File: config.mk
export PLATFORM = asap7
export DESIGN_NAME = alu_datapath
export DESIGN_NICKNAME = d
export VERILOG_FILES = /design/src/rtl/alu_datapath.sv
export SDC_FILE = /design/constraint.sdc
export NUM_CORES = 1
export LEC_CHECK = 0
export BUFFER_PORTS_ARGS = -buffer_cell BUFx2_ASAP7_75t_R
export CAP_MARGIN = 20
export CORE_MARGIN = 1
export CORE_UTILIZATION = 40
export CORNER = BC
export DETAILED_ROUTE_END_ITERATION = 12
export HOLD_SLACK_MARGIN = 15.0
export PLACE_DENSITY = 0.62
export SYNTH_ARGS = -nofsm -noshare
export SYNTH_HDL_FRONTEND = slang
export SYNTH_SLANG_ARGS = --single-unit
export TNS_END_PERCENT = 30
File: constraint.sdc
# times in ps, capacitances in fF
create_clock -name CLK -period 310 [get_ports CLK]
set_input_delay 0 -clock CLK [delete_from_list [all_inputs] [get_ports CLK]]
set_output_delay 0 -clock CLK [all_outputs]
set_load 2 [all_outputs]
File: src/rtl/alu_datapath.sv
// ALU datapath: 32-bit combinational ALU, write-back register/data select
// muxes, and a one-cycle registered write-back stage.
module alu_datapath (
  input  logic        CLK,
  input  logic        RESET,
  input  logic [31:0] alu_inputA,
  input  logic [31:0] alu_inputB,
  input  logic [3:0]  alu_control,
  input  logic [3:0]  dest_rd,
  input  logic [3:0]  dest_rt,
  input  logic [31:0] imm_ext,
  input  logic        C_ART_reg,
  input  logic        C_ART_data,
  input  logic        regWrite_in,
  output logic [31:0] alu_output,
  output logic        alu_cout,
  output logic        alu_zero,
  output logic [3:0]  writeReg,
  output logic [31:0] writeData,
  output logic        regWrite
);

  typedef enum logic [3:0] {
    OP_ADD  = 4'b0000,
    OP_SUB  = 4'b0001,
    OP_AND  = 4'b0010,
    OP_OR   = 4'b0011,
    OP_XOR  = 4'b0100,
    OP_NOR  = 4'b0101,
    OP_SLL  = 4'b0110,
    OP_SRL  = 4'b0111,
    OP_SRA  = 4'b1000,
    OP_SLT  = 4'b1001,
    OP_SLTU = 4'b1010,
    OP_PASS = 4'b1011
  } alu_op_t;

  logic [32:0] sum_ext;
  logic [4:0]  shamt;
  logic [3:0]  write_reg_next;
  logic [31:0] write_data_next;

  assign shamt = alu_inputB[4:0];

  // ALU: result and carry; subtract is A + ~B + 1 so carry means A >= B unsigned
  always_comb begin
    alu_output = '0;
    alu_cout   = 1'b0;
    sum_ext    = '0;
    case (alu_control)
      OP_ADD: begin
        sum_ext    = {1'b0, alu_inputA} + {1'b0, alu_inputB};
        alu_output = sum_ext[31:0];
        alu_cout   = sum_ext[32];
      end
      OP_SUB: begin
        sum_ext    = {1'b0, alu_inputA} + {1'b0, ~alu_inputB} + 33'd1;
        alu_output = sum_ext[31:0];
        alu_cout   = sum_ext[32];
      end
      OP_AND:  alu_output = alu_inputA & alu_inputB;
      OP_OR:   alu_output = alu_inputA | alu_inputB;
      OP_XOR:  alu_output = alu_inputA ^ alu_inputB;
      OP_NOR:  alu_output = ~(alu_inputA | alu_inputB);
      OP_SLL:  alu_output = alu_inputA << shamt;
      OP_SRL:  alu_output = alu_inputA >> shamt;
      OP_SRA:  alu_output = 32'($signed(alu_inputA) >>> shamt);
      OP_SLT:  alu_output = {31'b0, $signed(alu_inputA) < $signed(alu_inputB)};
      OP_SLTU: alu_output = {31'b0, alu_inputA < alu_inputB};
      OP_PASS: alu_output = alu_inputB;
      default: alu_output = '0;
    endcase
  end

  assign alu_zero = (alu_output == '0);

  // Write-back source muxes: AR-type vs T-type destination and data
  always_comb begin
    write_reg_next  = C_ART_reg  ? dest_rt : dest_rd;
    write_data_next = C_ART_data ? imm_ext : alu_output;
  end

  // Write-back stage loads every cycle; reset clears it immediately
  always_ff @(posedge CLK or negedge RESET) begin
    if (!RESET) begin
      writeReg  <= '0;
      writeData <= '0;
      regWrite  <= 1'b0;
    end else begin
      writeReg  <= write_reg_next;
      writeData <= write_data_next;
      regWrite  <= regWrite_in;
    end
  end

endmodule

[Word-level counts from Yosys, hierarchy flattened]
Cells that the tools add are included.
Storage, ports and cells
  register bits after elaboration: 37
  bits of input ports: 113
  output and inout bits: 71
  word-level logic and storage cells: 33
Cells by class
  add/sub/neg operators: 3
  order comparisons: 2
  equal/unequal tests: 11
  shift operators: 3
  mux-type cells: 4
  bitwise logic cells: 5
  reductions and logical operators: 2
Operators with widths (number)
  case mux 32 bit (12 select lines): 1
  adder 32 x 32 -> 33 bit: 2
  < comparator 32 bit: 2
  inverter 32 bit: 2
  adder 33 x 1 -> 33 bit (second input constant): 1
  AND 32 bit: 1
  zero test 32 bit: 1
  2-to-1 mux 32 bit: 1
  bitwise OR 32 bit: 1
  left shift 32 x 5 -> 32 bit: 1
  >> shifter 32 x 5 -> 32 bit: 1
  >>> shifter 32 x 5 -> 32 bit: 1
  bitwise XOR 32 bit: 1
  equality test 4 x 3 -> 1 bit (second input constant): 4
  equality test 4 bit (second input constant): 4
  equality test 4 x 2 -> 1 bit (second input constant): 2
  equality test 4 x 1 -> 1 bit (second input constant): 1
  zero test 4 bit: 1
  2-to-1 mux 4 bit: 1
  case mux 1 bit (2 select lines): 1

[Longest topological paths before layout]
Gate-level depths: netlist (run 1).
  depth in word-level cells: 5
  mapped depth: 18
  depth with buffers taken out: 13

[Worst setup path before layout (run 1)]
No wires, ideal clock.
  path kind: input -> output
  from: input alu_inputB[0]
  to: output alu_zero
  arrival: 363.6 ps
  data required time: 310.0 ps
  setup slack: -53.6 ps
  cell stages on the path: 17
  path buffers: 5
  cell sequence: BUFx12f > BUFx12f > BUFx4f > BUFx3 > BUFx2 > AND2x2 > FAx1 > MAJx2 > MAJx2 > AO21x1 > AO21x2 > OAI21x1 > XNOR2x2 > AOI211x1 > AND5x1 > AND5x1 > AND4x2
Between the ends
  cells in the longest elaborated chain, start to end: 5
  elaborated cells on any way between the ends: 15
  classes of those cells: add/sub: 3; order compare: 2; shift: 3; mux: 1; bitwise: 5; reduce/logical: 1
Ends and longest elaborated chain
  from (decl): line 7  | input logic [31:0] alu_inputB,
  inverter 32 bit: line 57  | sum_ext = {1'b0, alu_inputA} + {1'b0, ~alu_inputB} + 33'd1;
  adder 32 x 32 -> 33 bit: line 57
  adder 33 x 1 -> 33 bit: line 57
  case mux 32 bit (12 select lines) *: line 50  | case (alu_control)
  zero test 32 bit *: line 75  | assign alu_zero = (alu_output == '0);
  to (decl): line 17  | output logic alu_zero,
Mark *: on every way between the ends. The rest lies on a longest branch, timed or not.

[Final worst setup path (run 1)]
  from: input alu_control[2]
  to: output alu_zero
Between the ends
  cells in the longest elaborated chain, start to end: 3
  elaborated cells on any way between the ends: 14
  classes of those cells: eq/ne: 11; mux: 1; reduce/logical: 2
Ends and longest elaborated chain
  from (decl): line 8  | input logic [3:0] alu_control,
  equality test 4 bit (tied with other cells): line 50
  case mux 32 bit (12 select lines) *: line 50
  zero test 32 bit *: line 75
Marked as above.

==> results.yml, run 1 <==
layout:
  final_cell_mix: "BUFx3 (345), BUFx2 (343), AO21x1 (194)"
  diodes: 0
  final_area_sq_um: 266
  nFillCells: 2663
  final_core_util_pct: 52.3
  nets: 2655
  multiInputGateArea_sq_um: 171
  seq_area_sq_um: 14.0
  area_delta_synth_final_pct: 28.5
  layout_commonest_cell: "BUFx3"
  stdcell_count: 2707
  drive_above_1_share_pct: 58.3
power_and_ir_drop:
  power_leakage_nw: 185
  power-per-cell-area_nw_per_um2: 6880
  vdd_drop_max_uv: 2880
  power_mw: 1.83
cts:
  clock-root-buffer: "BUFx8"
  numCtsBuffers: 5
  cts_tree: "done"
  clkTransAtPathRegs_ps: 12
  clk_path_buf_depth: 2
  cts_sinks: 37
  cts_max_level: 2
synth:
  async_flop_share_pct: 100
  synth-seq-cells: 37
  ys_types: 55
  synthesis.area_sq_um: 207
  avgSynthCellArea_sq_um: 0.108
  synth_warnings: 1
  seq_area_frac_synth_pct: 6.78
  synth_top_area_share_pct: 8.29
  synth.area.top_cells: "AO21x1 (8.3%), OA211x2 (8.2%), OA21x2 (7.1%)"
  synth_cells: 1916
  yosys.area.top_type: "AO21x1"
  ys.flop_type: "DFFASRHQNx1"
worst_setup_path:
  cp.depth: 14
  end_kind: "output port"
  critPathMostFrequentCell: "OA211x2"
  startpoint: "alu_control[2]"
  cp_cell_sequence: "BUFx2 > BUFx6f > AND2x2 > BUFx3 > AO32x1 > AOI21x1 > OA211x2 > OA211x2 > OA211x2 > AND5x1 > AND4x1 > AND4x1 > AND4x2 > BUFx3"
  cpPeakStageDelay_ps: 30
  arrival_ps: 319
  crit_family: "simple AND/OR/NAND/NOR gates"
  path_class: "primary input to output port"
  cpMaxStageDelayCell: "AND2x2"
  worstSetupEndpoint: "alu_zero"
  crit_required_ps: 310
  crit_fanout: 24
  path_buf_inv: 4
  start_kind: "primary input"
route:
  antenna_left: 0
  m4_length_um: 1430
  drtIter0Drc: 746
  wire_per_inst_um: 3.11
  via_count: 23525
  drt-pass1-iter-count: 4
  vias_per_cell: 8.69
  wl_um: 8420
  wl_m2_um: 2630
  m3_wirelength_um: 3950
  drc: 0
global_routing:
  grt_pass1_wl_um: 11900
  grt_usage_pct: 15.6
  grt_pass1_vias: 20095
  grt_start_max_net_pins: 40
  grt.overflow.total: 0
place:
  gp_congestion: 0.687
  placed_cell_area_sq_um: 247
  portBuffers: 183
  dp_slack_ps: -14.4
  place.detailed.instances: 2504
  hpwl_um: 6790
hold_path:
  hp-class: "primary input to asynchronous set/reset pin"
timing:
  fin_ws_ps: -8.89
  setup_violations: 1
  hold_viol: 0
  tightest_slew_ps: 130
  drv_slew: 0
  max_slew_margin_pct: 59.4
  rsz0062_at_grt: "yes"
  holdWs_ps: 15.8
  setup-tns-final_ps: -8.89
  fin_crit_ps: 319
  fmax_ghz: 3.14
  period_share_pct: 103
die:
  rows: 83
  core_region_area_sq_um: 508
  die_w_um: 24.7
  ioPinCount: 184
  start_util_pct: 40.7
  die-area_sq_um: 612
  die_h_um: 24.7
job:
  maxCapViolations: 0
status:
  failed_checks: "negative setup slack"
  status: "complete, but fails checks"
==> cell usage after synthesis (16+ instances only) <==
| cell | count |
|---|---|
| OR3x1 | 107 |
| MAJx2 | 51 |
| AO21x1 | 196 |
| AOI211x1 | 16 |
| XNOR2x2 | 59 |
| XOR2x2 | 40 |
| NAND2x1 | 124 |
| OA211x2 | 146 |
| AO22x1 | 22 |
| OAI21x1 | 41 |
| AOI21x1 | 39 |
| BUFx2 | 111 |
| OA21x2 | 144 |
| AND4x1 | 47 |
| OR4x1 | 29 |
| AND3x1 | 59 |
| DFFASRHQNx1 | 37 |
| OR2x2 | 54 |
| AO32x1 | 42 |
| NOR2x1 | 38 |
| AND2x2 | 128 |
| INVx1 | 151 |
| AO221x1 | 27 |
| BUFx3 | 43 |
==> tightest hold or removal path, cell delays in order <==
cell   delay, ps
BUFx2         10
BUFx2         11
BUFx2         12
BUFx2         45
==> flip-flops by register name, summed over array words and instances (netlist names) <==
name and flops:
regWrite 1, writeData 32, writeReg 4
==> what timing repair did <==
action | 4_1_cts | 5_1_grt
hold endpoints to repair | 74 | 0
setup buffers | 11 | 12
hold buffers | 169 | 0
cloned | 2 | 3
pin swaps | 28 | 37
endpoints found under the setup margin | 1 | 2
resized for setup | 28 | 32
==> cell type report <==
class	count	share of cell area, %
timing repair buffer	758	24.8
clock buffer	6	0.395
sequential	37	5.28
tap	166	1.82
multi-input combinational	1542	64.3
inverter	159	2.71
clock inverter	2	0.0604
tie	37	0.609
==> worst min-delay path by stage <==
stage                startpoint                 endpoint  slack (ps)
floorplan                 RESET       regWrite$_DFF_PN0_         -17
global placement    regWrite_in       regWrite$_DFF_PN0_           1
detailed placement  regWrite_in       regWrite$_DFF_PN0_           1
CTS                       RESET  writeData[28]$_DFF_PN0_          15
global route              RESET  writeData[21]$_DFF_PN0_          19
finish                    RESET  writeData[26]$_DFF_PN0_          16
==> logic make-up (layout without fill, tap and decap cells) <==
logic type | after synthesis | after routing | synth area share (%)
buf+inv | 336 | 925 | 10.9
other cells | 1 | 37 | 0.0211
simple gates | 625 | 625 | 28.0
flops | 37 | 37 | 6.78
fa+ha+maj | 53 | 53 | 3.43
xor+xnor | 101 | 101 | 7.85
compound gates | 763 | 763 | 43.0
==> power breakdown <==
part	leakage [nW]	internal, mW	switching [mW]
registers	4.40	0.173	0.00688
logic	179	0.769	0.718
clock network	1.03	0.0910	0.0693
==> routing by layer <==
layer	track usage [%]	vias up	part of all wire [%]
M1	-	8261	-
M6	0	2	0.095
M4	4.97	287	17
M2	35.1	12473	31
M3	31.4	2496	47
M7	0	-	0.036
M5	4.52	6	4.6
Power figures use the tool's default switching activity.
==> inputs of run 2 (changes only) <==
--- a/config.mk
+++ b/config.mk
@@ -13,6 +13,7 @@
 export DETAILED_ROUTE_END_ITERATION = 12
 export HOLD_SLACK_MARGIN = 15.0
 export PLACE_DENSITY = 0.62
+export RECOVER_POWER = 100
 export SYNTH_ARGS = -nofsm -noshare
 export SYNTH_HDL_FRONTEND = slang
 export SYNTH_SLANG_ARGS = --single-unit
==> results.yml, run 2 (synthesis results as in run 1) <==
place:
  place.detailed.instances: 2504
  portBuffers: 183
  dp_slack_ps: -14.4
  gp_congestion: 0.687
  hpwl_um: 6790
route:
  via_count: 23481
  m4_length_um: 1410
  wire_per_inst_um: 3.11
  m3_wirelength_um: 3940
  antenna_left: 0
  drc: 0
  wl_m2_um: 2660
  vias_per_cell: 8.67
  drtIter0Drc: 777
  drt-pass1-iter-count: 4
  wl_um: 8430
worst_setup_path:
  cpPeakStageDelay_ps: 30
  path_class: "primary input to output port"
  cpMaxStageDelayCell: "AND2x2"
  end_kind: "output port"
  start_kind: "primary input"
  crit_required_ps: 310
  critPathMostFrequentCell: "OA211x2"
  cp_cell_sequence: "BUFx2 > BUFx6f > AND2x2 > BUFx3 > AO32x1 > AOI21x1 > OA211x2 > OA211x2 > OA211x2 > AND5x1 > AND4x1 > AND4x1 > AND4x2 > BUFx3"
  path_buf_inv: 4
  crit_family: "simple AND/OR/NAND/NOR gates"
  arrival_ps: 318
  crit_fanout: 24
cts:
  clk_path_buf_depth: 2
  numCtsBuffers: 5
  clock-root-buffer: "BUFx8"
  clkTransAtPathRegs_ps: 12
  cts_tree: "done"
  cts_max_level: 2
  cts_sinks: 37
global_routing:
  grt_pass1_wl_um: 11900
  grt_start_max_net_pins: 40
  grt.overflow.total: 0
  grt_pass1_vias: 20095
  grt_usage_pct: 15.6
layout:
  diodes: 0
  nets: 2655
  layout_commonest_cell: "BUFx2"
  area_delta_synth_final_pct: 28.4
  top_regs: "writeData (32), writeReg (4), regWrite (1)"
  nFillCells: 2665
  stdcell_count: 2707
  final_core_util_pct: 52.3
  final_cell_mix: "BUFx2 (346), BUFx3 (342), AO21x1 (194)"
  drive_above_1_share_pct: 58.3
  largest_register_ffs: 32
  top_register: "writeData"
timing:
  tightest_slew_ps: 130
  fin_crit_ps: 318
  period_share_pct: 103
  hold_viol: 0
  rsz0062_at_grt: "yes"
  max_slew_margin_pct: 59.4
  setup_violations: 1
  setup-tns-final_ps: -8.28
  drv_slew: 0
  fin_ws_ps: -8.28
  fmax_ghz: 3.14
status:
  failed_checks: "negative setup slack"
  status: "complete, but fails checks"
power_and_ir_drop:
  clkPwrFrac_pct: 8.8
  power-per-cell-area_nw_per_um2: 6880
  seq_power_share_pct: 9.8
  power_leakage_nw: 185
  p_comb_share_pct: 81.4
  p_switching_uw: 794
  p_int_mw: 1.03
  sw_frac_of_total_pct: 43.5
  vdd_drop_max_uv: 2880
  power_mw: 1.83
die:
  die_w_um: 24.7
  die_h_um: 24.7
  ioPinCount: 184
  rows: 83
  die-area_sq_um: 612
  start_util_pct: 40.7
  core_region_area_sq_um: 508
job:
  maxCapViolations: 0
hold_path:
  hp-class: "primary input to asynchronous set/reset pin"
[run 2: cell types whose count changed in the layout (fill, tap and decap cells not counted)]
| cell | before | now |
|---|---|---|
| BUFx2 | 343 | 346 |
| BUFx3 | 345 | 342 |
[run 2: layout make-up]
class | instances | area, sq um | area share (%)
clock buffers | 6 | 1.05 | 0.395
clock inverters | 2 | 0.160 | 0.0604
inverters | 159 | 7.19 | 2.71
multi-input cells | 1542 | 171 | 64.3
flip-flops and latches | 37 | 14.0 | 5.28
well taps | 166 | 4.84 | 1.82
tie cells | 37 | 1.62 | 0.609
repair buffers | 758 | 65.9 | 24.8
[run 2: worst paths after layout]
kind / slack, ps / end / cells after the start / from
max in group asynchronous: 264 / writeReg[3]$_DFF_PN0_ / 4 / RESET
min in group CLK: 20 / writeData[22]$_DFF_PN0_ / 4 / C_ART_data
worst max-delay path: -8 / alu_zero / 14 / alu_control[2]
worst min-delay path: 16 / writeData[26]$_DFF_PN0_ / 4 / RESET
[run 2: per-stage QoR]
step,cell area [sq um],hold WS (ps)
floorplan,209,-16.9
global placement,247,1.16
detailed placement,247,1.40
CTS,263,15.2
global route,266,18.8
finish,266,15.8
[run 2: what timing repair did]
action,4_1_cts,5_1_grt
setup buffers,11,12
gates resized for setup,28,32
pin swaps,28,37
gates cloned,2,3
hold buffers,169,0
endpoints found under the setup margin,1,2
hold endpoints to repair,74,0
[run 2: routing by layer]
metal  global-route usage [%]  vias to the layer above  part of all wire, %
M5                       4.52                        8                  4.8
M6                          0                        2                0.095
M2                       35.1                    12440                   32
M3                       31.4                     2460                   47
M7                          0                        -                0.036
M4                       4.97                      310                   17
M1                          -                     8261                    -
[run 2: worst min-delay path, delay by kind of cell]
family,cells,cell delay (ps)
buffers and inverters,4,78
[run 2: power by group through the flow]
stage               combinational, mW  clock, mW  sequential, mW
floorplan                       0.991          0           0.181
global placement                 1.36          0           0.182
detailed placement               1.37          0           0.182
CTS                              1.44      0.158           0.179
global route                     1.52      0.166           0.180
finish                           1.49      0.160           0.180
==> inputs of run 3 (changes only) <==
--- a/config.mk
+++ b/config.mk
@@ -5,14 +5,15 @@
 export SDC_FILE = /design/constraint.sdc
 export NUM_CORES = 1
 export LEC_CHECK = 0
-export BUFFER_PORTS_ARGS = -buffer_cell BUFx2_ASAP7_75t_R
 export CAP_MARGIN = 20
 export CORE_MARGIN = 1
 export CORE_UTILIZATION = 40
 export CORNER = BC
+export CTS_BUF_LIST = BUFx4_ASAP7_75t_R
 export DETAILED_ROUTE_END_ITERATION = 12
+export DONT_BUFFER_PORTS = 1
 export HOLD_SLACK_MARGIN = 15.0
-export PLACE_DENSITY = 0.62
+export PLACE_DENSITY = 0.59
 export RECOVER_POWER = 100
 export SYNTH_ARGS = -nofsm -noshare
 export SYNTH_HDL_FRONTEND = slang
==> results.yml, run 3 (synthesis results as in run 1) <==
status:
  status: "complete, but fails checks"
  failed_checks: "max-slew violations, negative setup slack"
route:
  wire_per_inst_um: 3.48
  wl_m2_um: 2500
  highest_layer: "M7"
  vias_per_cell: 9.28
  antenna_left: 0
  drt-pass1-iter-count: 4
  drc: 0
  drtIter0Drc: 638
  via_count: 21266
  m4_length_um: 1350
  m3_wirelength_um: 3740
  wl_um: 7980
worst_setup_path:
  crit_fanout: 164
  path_class: "primary input to output port"
  crit_required_ps: 310
  end_kind: "output port"
  start_kind: "primary input"
  arrival_ps: 415
power_and_ir_drop:
  clkPwrFrac_pct: 7.5
  p_comb_share_pct: 80.2
  sw_frac_of_total_pct: 43.0
  power-per-cell-area_nw_per_um2: 6450
  p_switching_uw: 628
  seq_power_share_pct: 12.2
  vdd_drop_max_uv: 2060
  power_leakage_nw: 152
  p_int_uw: 834
die:
  die_w_um: 24.7
  die_h_um: 24.7
  start_util_pct: 40.7
  die-area_sq_um: 612
  ioPinCount: 184
  rows: 83
  core_region_area_sq_um: 508
cts:
  cts_sinks: 37
  cts_tree: "done"
  numCtsBuffers: 5
  clock-root-buffer: "BUFx4"
  postCtsSetupRepairBufs: 0
  clkTransAtPathRegs_ps: 17
  cts_max_level: 2
  clk_path_buf_depth: 2
layout:
  final_area_sq_um: 227
  top_register: "writeData"
  final_cell_mix: "BUFx2 (204), AO21x1 (195), INVx1 (151)"
  nFillCells: 2614
  seq_area_sq_um: 14.0
  top_regs: "writeData (32), writeReg (4), regWrite (1)"
  area_delta_synth_final_pct: 9.61
  diodes: 0
  multiInputGateArea_sq_um: 171
  nets: 2239
  drive_above_1_share_pct: 50.0
  stdcell_count: 2291
  largest_register_ffs: 32
  layout_commonest_cell: "BUFx2"
  final_core_util_pct: 44.6
timing:
  setup-tns-final_ps: -1561
  fmax_ghz: 2.41
  setup_violations: 58
  max_slew_margin_pct: -10.7
  fin_ws_ps: -105
  period_share_pct: 134
  tightest_slew_ps: 354
  rsz0062_at_grt: "yes"
  hold_viol: 0
  drv_slew: 48
  fin_crit_ps: 415
  holdWs_ps: 17.2
place:
  portBuffers: 0
  gp_congestion: 0.699
  hpwl_um: 6250
  place.detailed.instances: 2079
  placed_cell_area_sq_um: 211
global_routing:
  grt_start_max_net_pins: 165
  grt_usage_pct: 14.9
  grt.overflow.total: 0
  grt_pass1_vias: 18059
  grt_pass1_wl_um: 11300
hold_path:
  hold_start: "imm_ext[22]"
  min_to: "writeData[22]$_DFF_PN0_"
  hp-class: "primary input to register"
  whs_path_depth: 6
job:
  maxCapViolations: 0
run 3: cell count changes in the layout (fill, tap and decap cells not counted), moves of 5 or more:
cell	delta
BUFx6f	-44
BUFx4f	-7
BUFx2	-142
BUFx4	+5
BUFx12f	-7
BUFx3	-215
BUFx8	-6
run 3: how the worst max path moves through the flow:
stage	endpoint	slack [ps]	startpoint
floorplan	alu_zero	-24	alu_inputB[0]
global placement	alu_zero	-14	alu_inputB[0]
detailed placement	alu_zero	-18	alu_inputB[0]
CTS	alu_zero	-13	alu_inputB[0]
global route	alu_zero	-56	alu_inputB[0]
finish	alu_zero	-105	alu_inputB[0]
run 3: per-layer routing:
layer,global-route usage (%),up-vias
M7,0.201,-
M6,0.0101,4
M5,4.41,4
M4,6.17,273
M3,29.8,2134
M2,32.0,11421
M1,-,7430
run 3: what timing repair did:
item,in CTS,in global routing
hold buffers,204,0
hold endpoints to repair,74,0
setup endpoints to repair,1,7
resized for setup,0,9
pin swaps,0,2
cloned,0,0
run 3: worst max-delay path: stages:
cell	delay, ps
NAND2x2	59
OA211x2	29
OR3x1	15
AND3x1	24
OR3x1	15
OA211x2	21
AND5x1	33
AND4x1	26
AND4x1	27
AND4x1	23
AND4x2	29
run 3: power groups by stage:
stage          combinational [mW]  clock, mW  sequential, mW
6_report                     1.17      0.110           0.179
5_1_grt                      1.20      0.116           0.179
4_1_cts                      1.15      0.110           0.178
3_5_place_dp                 1.06          0           0.182
3_3_place_gp                 1.06          0           0.182
2_1_floorplan               0.991          0           0.181
run 3: per-stage QoR:
stage,power [mW],setup WS [ps]
after floorplan,1.17,-24.2
after global placement,1.24,-14.4
after detailed placement,1.24,-18.3
after CTS,1.44,-12.6
after global routing,1.50,-56.1
final,1.46,-105
run 3: cell type report:
class                           instances  share of cell area [%]
Clock buffer                            6                   0.270
Clock inverter                          2                  0.0579
Inverter                              159                    3.13
Multi-Input combinational cell       1542                    75.3
Sequential cell                        37                    6.19
Tap cell                              166                    2.14
Tie cell                               37                   0.714
Timing Repair Buffer                  342                    12.2
